--- src/rtl/pipe_ctrl_pkg.sv ---
// Shared definitions for the pipeline hazard controller: FSM encoding,
// default CSR drain depth and the drain counter width helper.
package pipe_ctrl_pkg;

  localparam int DRAIN_CYCLES_DEF = 3;

  typedef enum logic [2:0] {
    ST_RUN       = 3'd0,
    ST_MEM_WAIT  = 3'd1,
    ST_CSR_DRAIN = 3'd2,
    ST_CSR_ISSUE = 3'd3,
    ST_TRAP      = 3'd4
  } ctrl_state_e;

  // A zero-depth drain still needs a one-bit counter so the flop is legal.
  function automatic int cnt_width(input int n);
    return (n > 0) ? $clog2(n + 1) : 1;
  endfunction

endpackage

--- src/rtl/pipe_ctrl_hazard_detect.sv ---
// Load-use comparator: a load in EX whose destination feeds a source read in ID.
module hazard_detect (
  input  logic [4:0] id_rs1,
  input  logic [4:0] id_rs2,
  input  logic       id_use_rs1,
  input  logic       id_use_rs2,
  input  logic [4:0] ex_rd,
  input  logic       ex_mem_read,
  output logic       load_use
);

  logic rs1_hit;
  logic rs2_hit;

  assign rs1_hit  = id_use_rs1 && (id_rs1 == ex_rd);
  assign rs2_hit  = id_use_rs2 && (id_rs2 == ex_rd);
  // x0 is hardwired to zero, so a load targeting it never creates a hazard.
  assign load_use = ex_mem_read && (ex_rd != 5'd0) && (rs1_hit || rs2_hit);

endmodule

--- src/rtl/pipe_ctrl.sv ---
// Pipeline stall/flush controller: trap, redirect, data-memory wait,
// CSR serialisation drain and load-use interlock.
module pipe_ctrl
  import pipe_ctrl_pkg::*;
#(
  parameter int DRAIN_CYCLES = DRAIN_CYCLES_DEF
) (
  input  logic       clk,
  input  logic       rstn,
  input  logic [4:0] id_rs1,
  input  logic [4:0] id_rs2,
  input  logic       id_use_rs1,
  input  logic       id_use_rs2,
  input  logic [1:0] id_csr_op,
  input  logic [4:0] ex_rd,
  input  logic       ex_mem_read,
  input  logic       ex_br_taken,
  input  logic [1:0] ex_priv_ret,
  input  logic       mem_req,
  input  logic       mem_ready,
  input  logic       trap_req,
  output logic       pc_stall,
  output logic       if_id_stall,
  output logic       id_ex_stall,
  output logic       ex_mem_stall,
  output logic       if_id_flush,
  output logic       id_ex_flush,
  output logic       ex_mem_flush,
  output logic [2:0] ctrl_state
);

  localparam int CNT_W = cnt_width(DRAIN_CYCLES);
  localparam logic [CNT_W-1:0] CNT_LOAD = CNT_W'(DRAIN_CYCLES - 1);
  localparam logic [CNT_W-1:0] CNT_ONE  = CNT_W'(1);

  ctrl_state_e      state_q, state_d;
  ctrl_state_e      resume_q, resume_d;
  logic [CNT_W-1:0] cnt_q, cnt_d;

  logic load_use;
  logic redirect;
  logic mem_wait;
  logic csr_in_id;

  hazard_detect u_hazard_detect (
    .id_rs1      (id_rs1),
    .id_rs2      (id_rs2),
    .id_use_rs1  (id_use_rs1),
    .id_use_rs2  (id_use_rs2),
    .ex_rd       (ex_rd),
    .ex_mem_read (ex_mem_read),
    .load_use    (load_use)
  );

  assign redirect   = ex_br_taken || (ex_priv_ret != 2'd0);
  assign mem_wait   = mem_req && !mem_ready;
  assign csr_in_id  = (id_csr_op != 2'd0);
  assign ctrl_state = state_q;

  always_comb begin
    state_d      = state_q;
    resume_d     = resume_q;
    cnt_d        = cnt_q;
    pc_stall     = 1'b0;
    if_id_stall  = 1'b0;
    id_ex_stall  = 1'b0;
    ex_mem_stall = 1'b0;
    if_id_flush  = 1'b0;
    id_ex_flush  = 1'b0;
    ex_mem_flush = 1'b0;

    case (state_q)
      ST_RUN, ST_CSR_DRAIN, ST_CSR_ISSUE: begin
        if (trap_req) begin
          if_id_flush  = 1'b1;
          id_ex_flush  = 1'b1;
          ex_mem_flush = 1'b1;
          cnt_d        = '0;
          state_d      = ST_TRAP;
        end else if (redirect) begin
          if_id_flush = 1'b1;
          id_ex_flush = 1'b1;
          cnt_d       = '0;
          state_d     = ST_RUN;
        end else if (mem_wait) begin
          // The drain counter stays frozen; MEM_WAIT returns to this state.
          pc_stall     = 1'b1;
          if_id_stall  = 1'b1;
          id_ex_stall  = 1'b1;
          ex_mem_stall = 1'b1;
          resume_d     = state_q;
          state_d      = ST_MEM_WAIT;
        end else if (state_q == ST_CSR_DRAIN) begin
          pc_stall    = 1'b1;
          if_id_stall = 1'b1;
          id_ex_flush = 1'b1;
          if (cnt_q == '0) begin
            state_d = ST_CSR_ISSUE;
          end else begin
            cnt_d = cnt_q - CNT_ONE;
          end
        end else if (state_q == ST_CSR_ISSUE) begin
          state_d = ST_RUN;
        end else if (csr_in_id) begin
          if (DRAIN_CYCLES > 0) begin
            pc_stall    = 1'b1;
            if_id_stall = 1'b1;
            id_ex_flush = 1'b1;
            cnt_d       = CNT_LOAD;
            state_d     = ST_CSR_DRAIN;
          end else begin
            state_d = ST_CSR_ISSUE;
          end
        end else if (load_use) begin
          pc_stall    = 1'b1;
          if_id_stall = 1'b1;
          id_ex_flush = 1'b1;
        end
      end
      ST_MEM_WAIT: begin
        if (!mem_ready) begin
          pc_stall     = 1'b1;
          if_id_stall  = 1'b1;
          id_ex_stall  = 1'b1;
          ex_mem_stall = 1'b1;
        end else begin
          state_d = resume_q;
        end
      end
      ST_TRAP: begin
        if_id_flush = 1'b1;
        state_d     = ST_RUN;
      end
      default: begin
        state_d = ST_RUN;
      end
    endcase

    // Outputs are quiet for the whole reset window, not just after the edge.
    if (!rstn) begin
      pc_stall     = 1'b0;
      if_id_stall  = 1'b0;
      id_ex_stall  = 1'b0;
      ex_mem_stall = 1'b0;
      if_id_flush  = 1'b0;
      id_ex_flush  = 1'b0;
      ex_mem_flush = 1'b0;
    end
  end

  always_ff @(posedge clk or negedge rstn) begin
    if (!rstn) begin
      state_q  <= ST_RUN;
      resume_q <= ST_RUN;
      cnt_q    <= '0;
    end else begin
      state_q  <= state_d;
      resume_q <= resume_d;
      cnt_q    <= cnt_d;
    end
  end

endmodule
--- config.mk ---
export PLATFORM = ihp-sg13g2
export DESIGN_NAME = pipe_ctrl
export DESIGN_NICKNAME = d
export VERILOG_FILES = /design/src/rtl/pipe_ctrl_pkg.sv /design/src/rtl/pipe_ctrl_hazard_detect.sv /design/src/rtl/pipe_ctrl.sv
export SDC_FILE = /design/constraint.sdc
export NUM_CORES = 1
export LEC_CHECK = 0
export ABC_AREA = 1
export ABC_CLOCK_PERIOD_IN_PS = 1800
export BUFFER_PORTS_ARGS = -buffer_cell sg13g2_buf_4
export CAP_MARGIN = 20
export CELL_PAD_IN_SITES_DETAIL_PLACEMENT = 0
export CELL_PAD_IN_SITES_GLOBAL_PLACEMENT = 2
export CORE_MARGIN = 24
export CORE_UTILIZATION = 28
export CTS_CLUSTER_DIAMETER = 150
export DETAILED_ROUTE_END_ITERATION = 16
export HOLD_SLACK_MARGIN = 0.15
export PLACE_DENSITY = 0.88
export SLEW_MARGIN = 15
export SYNTH_ARGS = -nofsm -noshare
export SYNTH_HDL_FRONTEND = slang
export SYNTH_SLANG_ARGS = --single-unit
--- constraint.sdc ---
create_clock -name clk -period 1.8 [get_ports clk]
set_input_delay 0.27 -clock clk [delete_from_list [all_inputs] [get_ports clk]]
set_output_delay 0.27 -clock clk [all_outputs]
set_load 0.01 [all_outputs]
==> Word-level counts from Yosys, hierarchy flattened <==
Index checks and enable logic that the tools add are counted.
{ "classes": {"n_reduce_logical": 18, "addsub": 1, "eq_ne": 12, "bitwise_logic": 2, "n_mux": 43} }
{ "ops": {"columns": ["operator", "count"], "rows": [
  ["$mux W1", 24],
  ["$mux W3", 8],
  ["$mux W2", 7],
  ["$eq A5 B5 Y1", 2],
  ["$ne A4 B4 Y1 const B", 2],
  ["$ne A7 B7 Y1 const B", 1],
  ["$eq A3 B2 Y1 const B", 2],
  ["$ne A6 B6 Y1 const B", 1],
  ["$pmux W1 S2", 3],
  ["$pmux W3 S2", 1],
  ["$logic_and A1 B1 Y1", 5],
  ["$reduce_and A5 Y1", 1],
  ["$reduce_bool A5 Y1", 1],
  ["$reduce_and A4 Y1", 1],
  ["$reduce_bool A2 Y1", 2],
  ["$reduce_bool A4 Y1", 1],
  ["$eq A3 B1 Y1 const B", 1],
  ["$eq A3 B3 Y1 const B", 1],
  ["$logic_not A3 Y1", 1],
  ["$ne A3 B3 Y1 const B", 1],
  ["$reduce_and A3 Y1", 1],
  ["$reduce_or A3 Y1", 1],
  ["$logic_not A2 Y1", 1],
  ["$logic_or A1 B1 Y1", 2],
  ["other kinds (4)", 5]
]} }
{ "word_totals": {"regBits": 8, "in_bits": 28, "wordCells": 79} }

==> Logic depth before layout (Yosys ltp) <==
Gate-level depths: netlist (run 1).
{ "depth": {"ltp_word": 13, "ltp_mapped": 11} }

==> Cells and area by module <==
A second synthesis (run 1) with hierarchy kept.
{ "unflattened": {"hier_cells": 126, "hier_area_um2": 1429.7} }
{ "modules_own_cells": {"columns": ["module", "area_each_um2", "n_inst", "seq_area_each_um2", "cells_each"], "rows": [
  ["pipe_ctrl", 1079.5, 1, 391.9, 88],
  ["hazard_detect", 350.2, 1, 0.0, 38]
]} }

==> Worst setup path after synthesis (run 1) <==
Ideal clock, no wire load.
{ "synth_timing": {"path_kind": "input -> output", "start": "in ex_priv_ret[0]", "end": "out pc_stall", "n_path_buf": 1, "arrival_time_ns": 1.033, "setup_slack_ns": 0.497, "cell_stages": 8, "cell_sequence": "nor2_2 nand3b_1 inv_2 nand3_1 a21oi_2 inv_2 nand2_2 buf_1"} }
{ "synth_between": {"elab_chain_cells": 6} }
{ "synth_lines": {"columns": ["element", "line", "text"], "rows": [
  ["from (decl)", "pipe_ctrl.sv:18", "input logic [1:0] ex_priv_ret,"],
  ["$reduce_bool A2 Y1", "pipe_ctrl.sv:55", "assign redirect = ex_br_taken || (ex_priv_ret != 2'd0);"],
  ["$logic_or A1 B1 Y1", "pipe_ctrl.sv:55", null],
  ["$mux W1 (2 in series)", null, null],
  ["$pmux W1 S2", null, null],
  ["$mux W1", null, null],
  ["to (decl)", "pipe_ctrl.sv:22", "output logic pc_stall,"]
]} }
No other way between the ends.

==> Worst setup path after layout (run 1) <==
{ "layout_timing": {"start": "in ex_priv_ret[0]", "end": "out if_id_stall"} }
{ "layout_between": {"elab_chain_cells": 6} }
{ "layout_lines": {"columns": ["element", "line", "text"], "rows": [
  ["$reduce_bool A2 Y1", "pipe_ctrl.sv:55", null],
  ["$logic_or A1 B1 Y1", "pipe_ctrl.sv:55", null],
  ["$mux W1", "pipe_ctrl.sv:80", "end else if (redirect) begin"],
  ["$mux W1", "pipe_ctrl.sv:74", "if (trap_req) begin"],
  ["$pmux W1 S2", "pipe_ctrl.sv:72", "case (state_q)"],
  ["$mux W1", "pipe_ctrl.sv:140", "if (!rstn) begin"],
  ["to (decl)", "pipe_ctrl.sv:23", "output logic if_id_stall,"]
]} }
No other way between the ends.

==> impl_metrics.ini, run 1 <==
[timing]
setup-tns-final_ns = 0
holdWs_ns = 0.292
final.min_clock_period_ns = 1.49
fmax_ghz = 0.671
slew_headroom_pct = 90.4
finalMaxSlewViolations = 0
drv_fanout = 0
fin_ws_ns = 0.310
rsz0062_at_grt = false
worstMarginPinSlew_ns = 0.241
finalSetupViolations = 0
fin_worst_skew_ns = 0.00199
hold_violations = 0
finalCritPeriodShare_pct = 82.8

[floorplan]
die_area_sq_um = 13800
ioPinCount = 38
initial_core_util_pct = 30.3
core_sq_um = 4440
die_w_microns = 117
taps = 0
row_count = 17
dieHeight_microns = 117

[drt]
wl_metal2_microns = 1970
drt_iter0_markers = 34
wl_per_cell_microns = 21.3
wl_metal3_microns = 1470
dr_wl_metal4_microns = 36
via_count = 810
drc = 0
viasPerCell = 4.97
ant_nets = 0
first_pass_iters = 4
routed_wl_microns = 3480

[critical_path]
worstSetupPathType = input pin to output port
path_delay_family = simple AND/OR/NAND/NOR gates
max_stage_delay_ns = 0.22
timing.critical_path.buf_inv = 4
cp_max_fo = 6
crit_chain = buf_4 -> nor2_2 -> nand3b_1 -> inv_2 -> nand3_1 -> a21oi_2 -> inv_2 -> nand2_2 -> buf_4
crit_arrival_ns = 1.22
end_kind = output port
critPathRequiredTime_ns = 1.53
slowest_stage = nand3b_1
ff2ff_setup_slack_ns = 0.69
start_kind = input pin

[clocking]
worstSkewPairLatency_ns = 0.14
cts_tree = done
clk_path_buf_depth = 2
cts-resized-gates = 0
cts.sinks = 8
cts-hold-fix-buffers = 0
cts_root_buf = buf_2
cts_setup_buffers = 0
htree_levels = 1
cts_inserted_buffers = 3
clk_pin_slew_ns = 0.04

[cells_and_area]
fin_nets = 193
syn2layout_area_growth_pct = 41.4
multiInputGateArea_sq_um = 816
drive_above_1_share_pct = 31.9
diodes = 0
seq_area_sq_um = 392
fin_util_pct = 42.8
fill_cells = 295

[power]
p_comb_share_pct = 22.9
netSwitchingFraction_pct = 18.4
p_seq_share_pct = 61.3
p_leak_nw = 169
intPower_mw = 0.332
power.density_nw_per_um2 = 214
p_clk_share_pct = 15.8
peakVddDrop_mv = 1.63
p_sw_mw = 0.0750

[synth]
netlist.top_cell.by_area = dfrbpq_1
syn_area_sq_um = 1340
synth_most_common_cell = nand2_1
avgSynthCellArea_sq_um = 10.8
synthCells = 124
syn_nets = 152
yosys-top-cells-count = 35 x nand2_1, 17 x inv_1, 13 x nor2_1
yosysSeqAreaShare_pct = 29.2
dominantRegCellSynth = dfrbpq_1
ys_seq_elements = 8
synth_cell_types = 22
synth_warnings = 1
netlist_top_cells_area = dfrbpq_1 29%, nand2_1 19%, nor2_1 7.0%
synth_top_area_share_pct = 29.2

[global_routing]
grt_pass1_vias = 920
grt_use_metal2_pct = 9.26
antenna_found_initial = 0
grt_remaining_overflow = 0
grt.total_usage_pct = 3.65
busiest_layer = Metal2
grt_pass1_wl_microns = 5670
use_metal3_pct = 5.73
grt_max_degree = 9
metal4_usage_pct = 0

[place]
portBuffers = 37
place_ws_ns = 0.314
gp_congestion = 0.521
hpwlAfterDp_microns = 3220

[hold_path]
holdCritPathClass = register to register

[run]
maxCapViolCount = 0

[status]
status = completed
[registers in the layout, indices dropped and copies added (netlist names)]
name and flops:
resume_q 3, ctrl_state 3, cnt_q 2
[area by class of cell]
class,count,share of cell area (%)
Inverter,21,6.39
Multi-Input combinational cell,93,42.9
Timing Repair Buffer,38,28.6
Clock buffer,3,1.43
Sequential cell,8,20.6
[power by group through the flow]
stage	combinational (mW)	sequential [mW]	clock, mW
finish	0.0932	0.249	0.0642
global route	0.104	0.250	0.0719
CTS	0.0946	0.249	0.0659
detailed placement	0.0944	0.253	0
global placement	0.0939	0.252	0
floorplan	0.0371	0.252	0
[layer usage]
layer	up-vias	part of all wire [%]
Metal3	10	42
Metal5	-	0
Metal1	471	-
Metal4	0	1.0
Metal2	329	57
[cell usage in the layout, fill, tap and decap left out, types with 3 or more instances in the layout]
| cell | netlist | layout |
|---|---|---|
| a21oi_1 | 3 | 3 |
| nand3_1 | 8 | 8 |
| inv_1 | 17 | 17 |
| buf_2 | 0 | 3 |
| nor2_2 | 4 | 4 |
| nor4_1 | 4 | 4 |
| nor2_1 | 13 | 13 |
| o21ai_1 | 7 | 7 |
| dfrbpq_1 | 8 | 8 |
| nand2_1 | 35 | 35 |
| nand2b_1 | 4 | 4 |
| buf_4 | 0 | 37 |
| inv_2 | 4 | 4 |
[logic make-up (layout without fill, tap and decap cells)]
logic type / after synthesis / count (layout) / share of synthesized area, %
flip-flops: 8 / 8 / 29.2
AND/OR/NAND/NOR: 75 / 75 / 46.0
XOR/XNOR: 4 / 4 / 4.32
buffers and inverters: 23 / 62 / 10.1
AO/OA/AOI/OAI: 14 / 14 / 10.4
[per-stage QoR]
stage	std cells	cell area, sq um	power [mW]
after floorplan	124	1340	0.289
after global placement	160	1870	0.346
after detailed placement	160	1870	0.347
after CTS	163	1900	0.410
after global routing	163	1900	0.426
final	163	1900	0.407
[path summary, 6_finish.rpt]
kind | startpoint | to | cells past startpoint
worst max-delay path | ex_priv_ret[0] | if_id_stall | 9
worst min-delay path | resume_q[2]$_DFFE_PN0P_ | resume_q[2]$_DFFE_PN0P_ | 1
worst max register to register | ctrl_state[2]$_DFFE_PN0P_ | ctrl_state[0]$_DFFE_PN0P_ | 9
worst min register to register | resume_q[2]$_DFFE_PN0P_ | resume_q[2]$_DFFE_PN0P_ | 1
max in group asynchronous | rstn | resume_q[1]$_DFFE_PN0P_ | 2
min in group asynchronous | rstn | resume_q[0]$_DFFE_PN0P_ | 2
Note: power is estimated with default switching activity, not from simulation.
==> run 2: changes to the inputs <==
- ABC_CLOCK_PERIOD_IN_PS: 1800 -> 1500
- CORE_UTILIZATION: 28 -> 26
- PLACE_DENSITY: 0.88 -> 0.82
- clock period: 1.8 -> 1.5 ns (I/O delays scaled with it)
==> impl_metrics.ini, run 2 (synthesis results as in run 1) <==
[status]
status = completed

[global_routing]
grt_pass1_vias = 918
grt_remaining_overflow = 0
grt.total_usage_pct = 3.38
grt_max_degree = 9
antenna_found_initial = 0
grt_pass1_wl_microns = 5350

[place]
hpwlAfterDp_microns = 3150
gp_congestion = 0.499
place_area_sq_um = 1880
portBuffers = 37

[clocking]
cts-hold-fix-buffers = 0
cts_root_buf = buf_4
clk_pin_slew_ns = 0.04
clk_path_buf_depth = 2
cts_inserted_buffers = 3
cts.sinks = 8
cts-resized-gates = 0
cts_tree = done
worstSkewPairLatency_ns = 0.16
htree_levels = 1

[power]
p_leak_nw = 191
power.density_nw_per_um2 = 273
p_total_mw = 0.530
peakVddDrop_mv = 4.51

[drt]
drt_iter0_markers = 11
routed_wl_microns = 3490
viasPerCell = 5.02
drc = 0
via_count = 834
ant_nets = 0
wl_per_cell_microns = 21.0
first_pass_iters = 4

[critical_path]
end_kind = output port
start_kind = register
crit_arrival_ns = 1.13
worstSetupPathType = register to output port
cp_max_fo = 4
critPathRequiredTime_ns = 1.27

[floorplan]
initial_core_util_pct = 27.6
ioPinCount = 38
dieHeight_microns = 120
die_w_microns = 120
die_area_sq_um = 14400
row_count = 18
core_sq_um = 4870
taps = 0

[timing]
worstMarginPinSlew_ns = 0.235
fin_worst_skew_ns = 0.00467
final.min_clock_period_ns = 1.36
hold_violations = 0
setup-tns-final_ns = 0
rsz0062_at_grt = false
fmax_ghz = 0.737
finalSetupViolations = 0
finalCritPeriodShare_pct = 90.5
slew_headroom_pct = 90.6
finalMaxSlewViolations = 0
drv_fanout = 0

[cells_and_area]
drive_above_1_share_pct = 31.3
final_cell_mix = 40 x buf_4, 35 x nand2_1, 17 x inv_1
fill_cells = 336
diodes = 0
stdcell_area_sq_um = 1940
fin_nets = 196
mostFrequentLayoutCell = buf_4
syn2layout_area_growth_pct = 44.3

[hold_path]
holdCritPathClass = input pin to register

[run]
maxCapViolCount = 0
==> run 2: changes by cell type in the layout (fill, tap and decap cells not counted) <==
cell   before  now
buf_1       1    4
buf_2       3    0
buf_4      37   40
==> run 2: path summary, 6_finish.rpt <==
check / start / to / cells after the start / slack [ns]
worst max-delay path: ctrl_state[0]$_DFFE_PN0P_ / pc_stall / 9 / 0.14
worst min-delay path: trap_req / ctrl_state[2]$_DFFE_PN0P_ / 3 / 0.28
worst max register to register: ctrl_state[2]$_DFFE_PN0P_ / ctrl_state[0]$_DFFE_PN0P_ / 9 / 0.42
worst min register to register: resume_q[2]$_DFFE_PN0P_ / resume_q[2]$_DFFE_PN0P_ / 1 / 0.28
max in group asynchronous: rstn / resume_q[0]$_DFFE_PN0P_ / 2 / 0.99
min in group asynchronous: rstn / ctrl_state[0]$_DFFE_PN0P_ / 2 / 0.48
==> run 2: per-layer routing <==
layer	vias to the layer above	track usage, %	wire (microns)
Metal1	479	-	-
Metal2	348	8.76	2030
Metal3	7	5.20	1420
Metal4	0	0	44
Metal5	-	0	0
==> run 2: final cells by class <==
type	instances	area, sq um	area share, %
Sequential cell	8	392	20.2
Clock buffer	3	43.5	2.25
Timing Repair Buffer	41	566	29.2
Multi-Input combinational cell	93	816	42.1
Inverter	21	122	6.27
==> run 2: worst max-delay path: stages, from the launching register on <==
cell and delay, ns:
dfrbpq_1 0.22, inv_1 0.11, nor2_2 0.12, nand2_1 0.09
nor2_1 0.06, inv_1 0.07, a21oi_2 0.12, inv_2 0.04
nand2_2 0.04, buf_4 0.09
==> run 2: report_power, final <==
| part | internal, mW | switching (mW) |
|---|---|---|
| clock | 0.0730 | 0.0451 |
| sequential | 0.295 | 0.00485 |
| combinational | 0.0646 | 0.0471 |
==> run 2: through the flow <==
stage | cells | setup WS [ns] | hold WS, ns | utilization, %
after floorplan | 124 | 0.287 | 0.260 | -
after global placement | 161 | 0.282 | 0.276 | 38.7
after detailed placement | 161 | 0.249 | 0.272 | 38.7
after CTS | 164 | 0.120 | 0.282 | 39.6
after global routing | 166 | 0.0156 | 0.294 | 39.9
final | 166 | 0.143 | 0.285 | 39.9
==> run 2: timing repair <==
item,4_1_cts,5_1_grt
setup buffers,0,2
hold endpoints to repair,0,0
setup endpoints to repair,0,2
==> run 3: changes to the inputs <==
- ABC_AREA: 1 -> default
- CORE_UTILIZATION: 26 -> 27
==> impl_metrics.ini, run 3 <==
[status]
status = completed

[floorplan]
ioPinCount = 38
taps = 0
initial_core_util_pct = 28.4
die_area_sq_um = 13200
row_count = 17
core_sq_um = 4290
dieHeight_microns = 115
die_w_microns = 115

[power]
power.density_nw_per_um2 = 413
peakVddDrop_mv = 2.02
p_leak_nw = 167

[critical_path]
worstSetupPathType = register to output port
critPathRequiredTime_ns = 1.27
crit_arrival_ns = 1.10
end_kind = output port
start_kind = register
cp_max_fo = 6

[synth]
netlist.top_cell.by_area = dfrbpq_1
synth_warnings = 1
yosysSeqAreaShare_pct = 32.2
synth_most_common_cell = o21ai_1
ys_seq_elements = 8
syn_nets = 116
yosys-top-cells-count = 10 x o21ai_1, 8 x dfrbpq_1, 8 x inv_1, 8 x xor2_1, 6 x nand2_1
avgSynthCellArea_sq_um = 13.8
synth_cell_types = 29
synthCells = 88
dominantRegCellSynth = dfrbpq_1
syn_area_sq_um = 1220
synth_top_area_share_pct = 32.2
netlist_top_cells_area = dfrbpq_1 32%, xor2_1 9.6%, o21ai_1 7.5%

[cells_and_area]
fin_nets = 161
final_cell_mix = 37 x buf_4, 10 x o21ai_1, 8 x inv_1, 8 x xor2_1, 8 x dfrbpq_1
fin_cells = 131
mostFrequentLayoutCell = buf_4
drive_above_1_share_pct = 34.4
diodes = 0
syn2layout_area_growth_pct = 47.6

[run]
maxCapViolCount = 0

[drt]
drc = 0
first_pass_iters = 2
viasPerCell = 5.40
via_count = 708
drt_iter0_markers = 28
routed_wl_microns = 3350
ant_nets = 0
wl_per_cell_microns = 25.5

[clocking]
clk_pin_slew_ns = 0.04
cts_tree = done
worstSkewPairLatency_ns = 0.15
htree_levels = 1
cts_root_buf = buf_2
cts_inserted_buffers = 3
cts_setup_buffers = 0
clk_path_buf_depth = 2
cts-hold-fix-buffers = 0
cts.sinks = 8
cts-resized-gates = 0

[timing]
worstMarginPinSlew_ns = 0.221
finalSetupViolations = 0
drv_fanout = 0
final.min_clock_period_ns = 1.32
fmax_ghz = 0.756
rsz0062_at_grt = false
fin_worst_skew_ns = 0.000733
hold_violations = 0
slew_headroom_pct = 91.2
fin_ws_ns = 0.177
setup-tns-final_ns = 0
finalCritPeriodShare_pct = 88.2
finalMaxSlewViolations = 0

[global_routing]
grt.total_usage_pct = 3.62
grt_pass1_wl_microns = 5060
grt_max_degree = 9
grt_pass1_vias = 805
grt_remaining_overflow = 0
antenna_found_initial = 0

[place]
dp.cells = 128
hpwlAfterDp_microns = 2980
portBuffers = 37
place_ws_ns = 0.201
gp_congestion = 0.544

[hold_path]
holdCritPathClass = input pin to register
[run 3: critical path, cell delays in order, from the launching register on]
cell	delay, ns
dfrbpq_1	0.24
nor2_1	0.17
nand4_1	0.14
o21ai_1	0.14
a21o_1	0.16
buf_4	0.10
[run 3: where the power goes]
group	internal, mW	switching (mW)	total (mW)
Combinational	0.152	0.127	0.279
Clock	0.0394	0.0416	0.0812
Sequential	0.354	0.0261	0.380
[run 3: routing by layer]
metal / vias up / global-route usage [%] / wire length [microns]
Metal1: 401 / - / -
Metal2: 307 / 8.00 / 1580
Metal3: 0 / 6.61 / 1770
Metal4: 0 / 0 / 0
Metal5: - / 0 / 0
[run 3: cell type report]
type	count	area (sq um)
sequential	8	392
timing repair buffer	43	581
multi-input combinational	69	751
fill	280	2490
clock buffer	3	27.2
inverter	8	43.5
[run 3: worst paths after layout]
path,slack (ns),depth (start not counted),startpoint,to
setup / recovery,0.18,5,ctrl_state[0]$_DFFE_PN0P_,if_id_stall
hold reg to reg,0.28,2,resume_q[2]$_DFFE_PN0P_,resume_q[2]$_DFFE_PN0P_
hold / removal,0.27,3,mem_ready,ctrl_state[1]$_DFFE_PN0P_
setup reg to reg,0.50,5,ctrl_state[1]$_DFFE_PN0P_,cnt_q[0]$_DFFE_PN0P_
max in group asynchronous,0.96,2,rstn,resume_q[0]$_DFFE_PN0P_
min in group asynchronous,0.52,2,rstn,ctrl_state[1]$_DFFE_PN0P_
[run 3: kinds of logic after synthesis]
group                     synth area share [%]
and+or+nand+nor                           30.6
AOI/OAI and AO/OA                         16.3
buffers and inverters                     5.97
xor gates and xnor gates                  11.9
DFF                                       32.2
muxes                                     2.99
[run 3: through the flow]
step / cell area, sq um / utilization [%] / hold WS (ns) / power (mW)
after floorplan: 1220 / - / 0.248 / 0.526
after global placement: 1770 / 41.2 / 0.264 / 0.669
after detailed placement: 1770 / 41.2 / 0.270 / 0.667
after CTS: 1790 / 41.9 / 0.275 / 0.747
after global routing: 1790 / 41.9 / 0.283 / 0.783
final: 1790 / 41.9 / 0.271 / 0.740
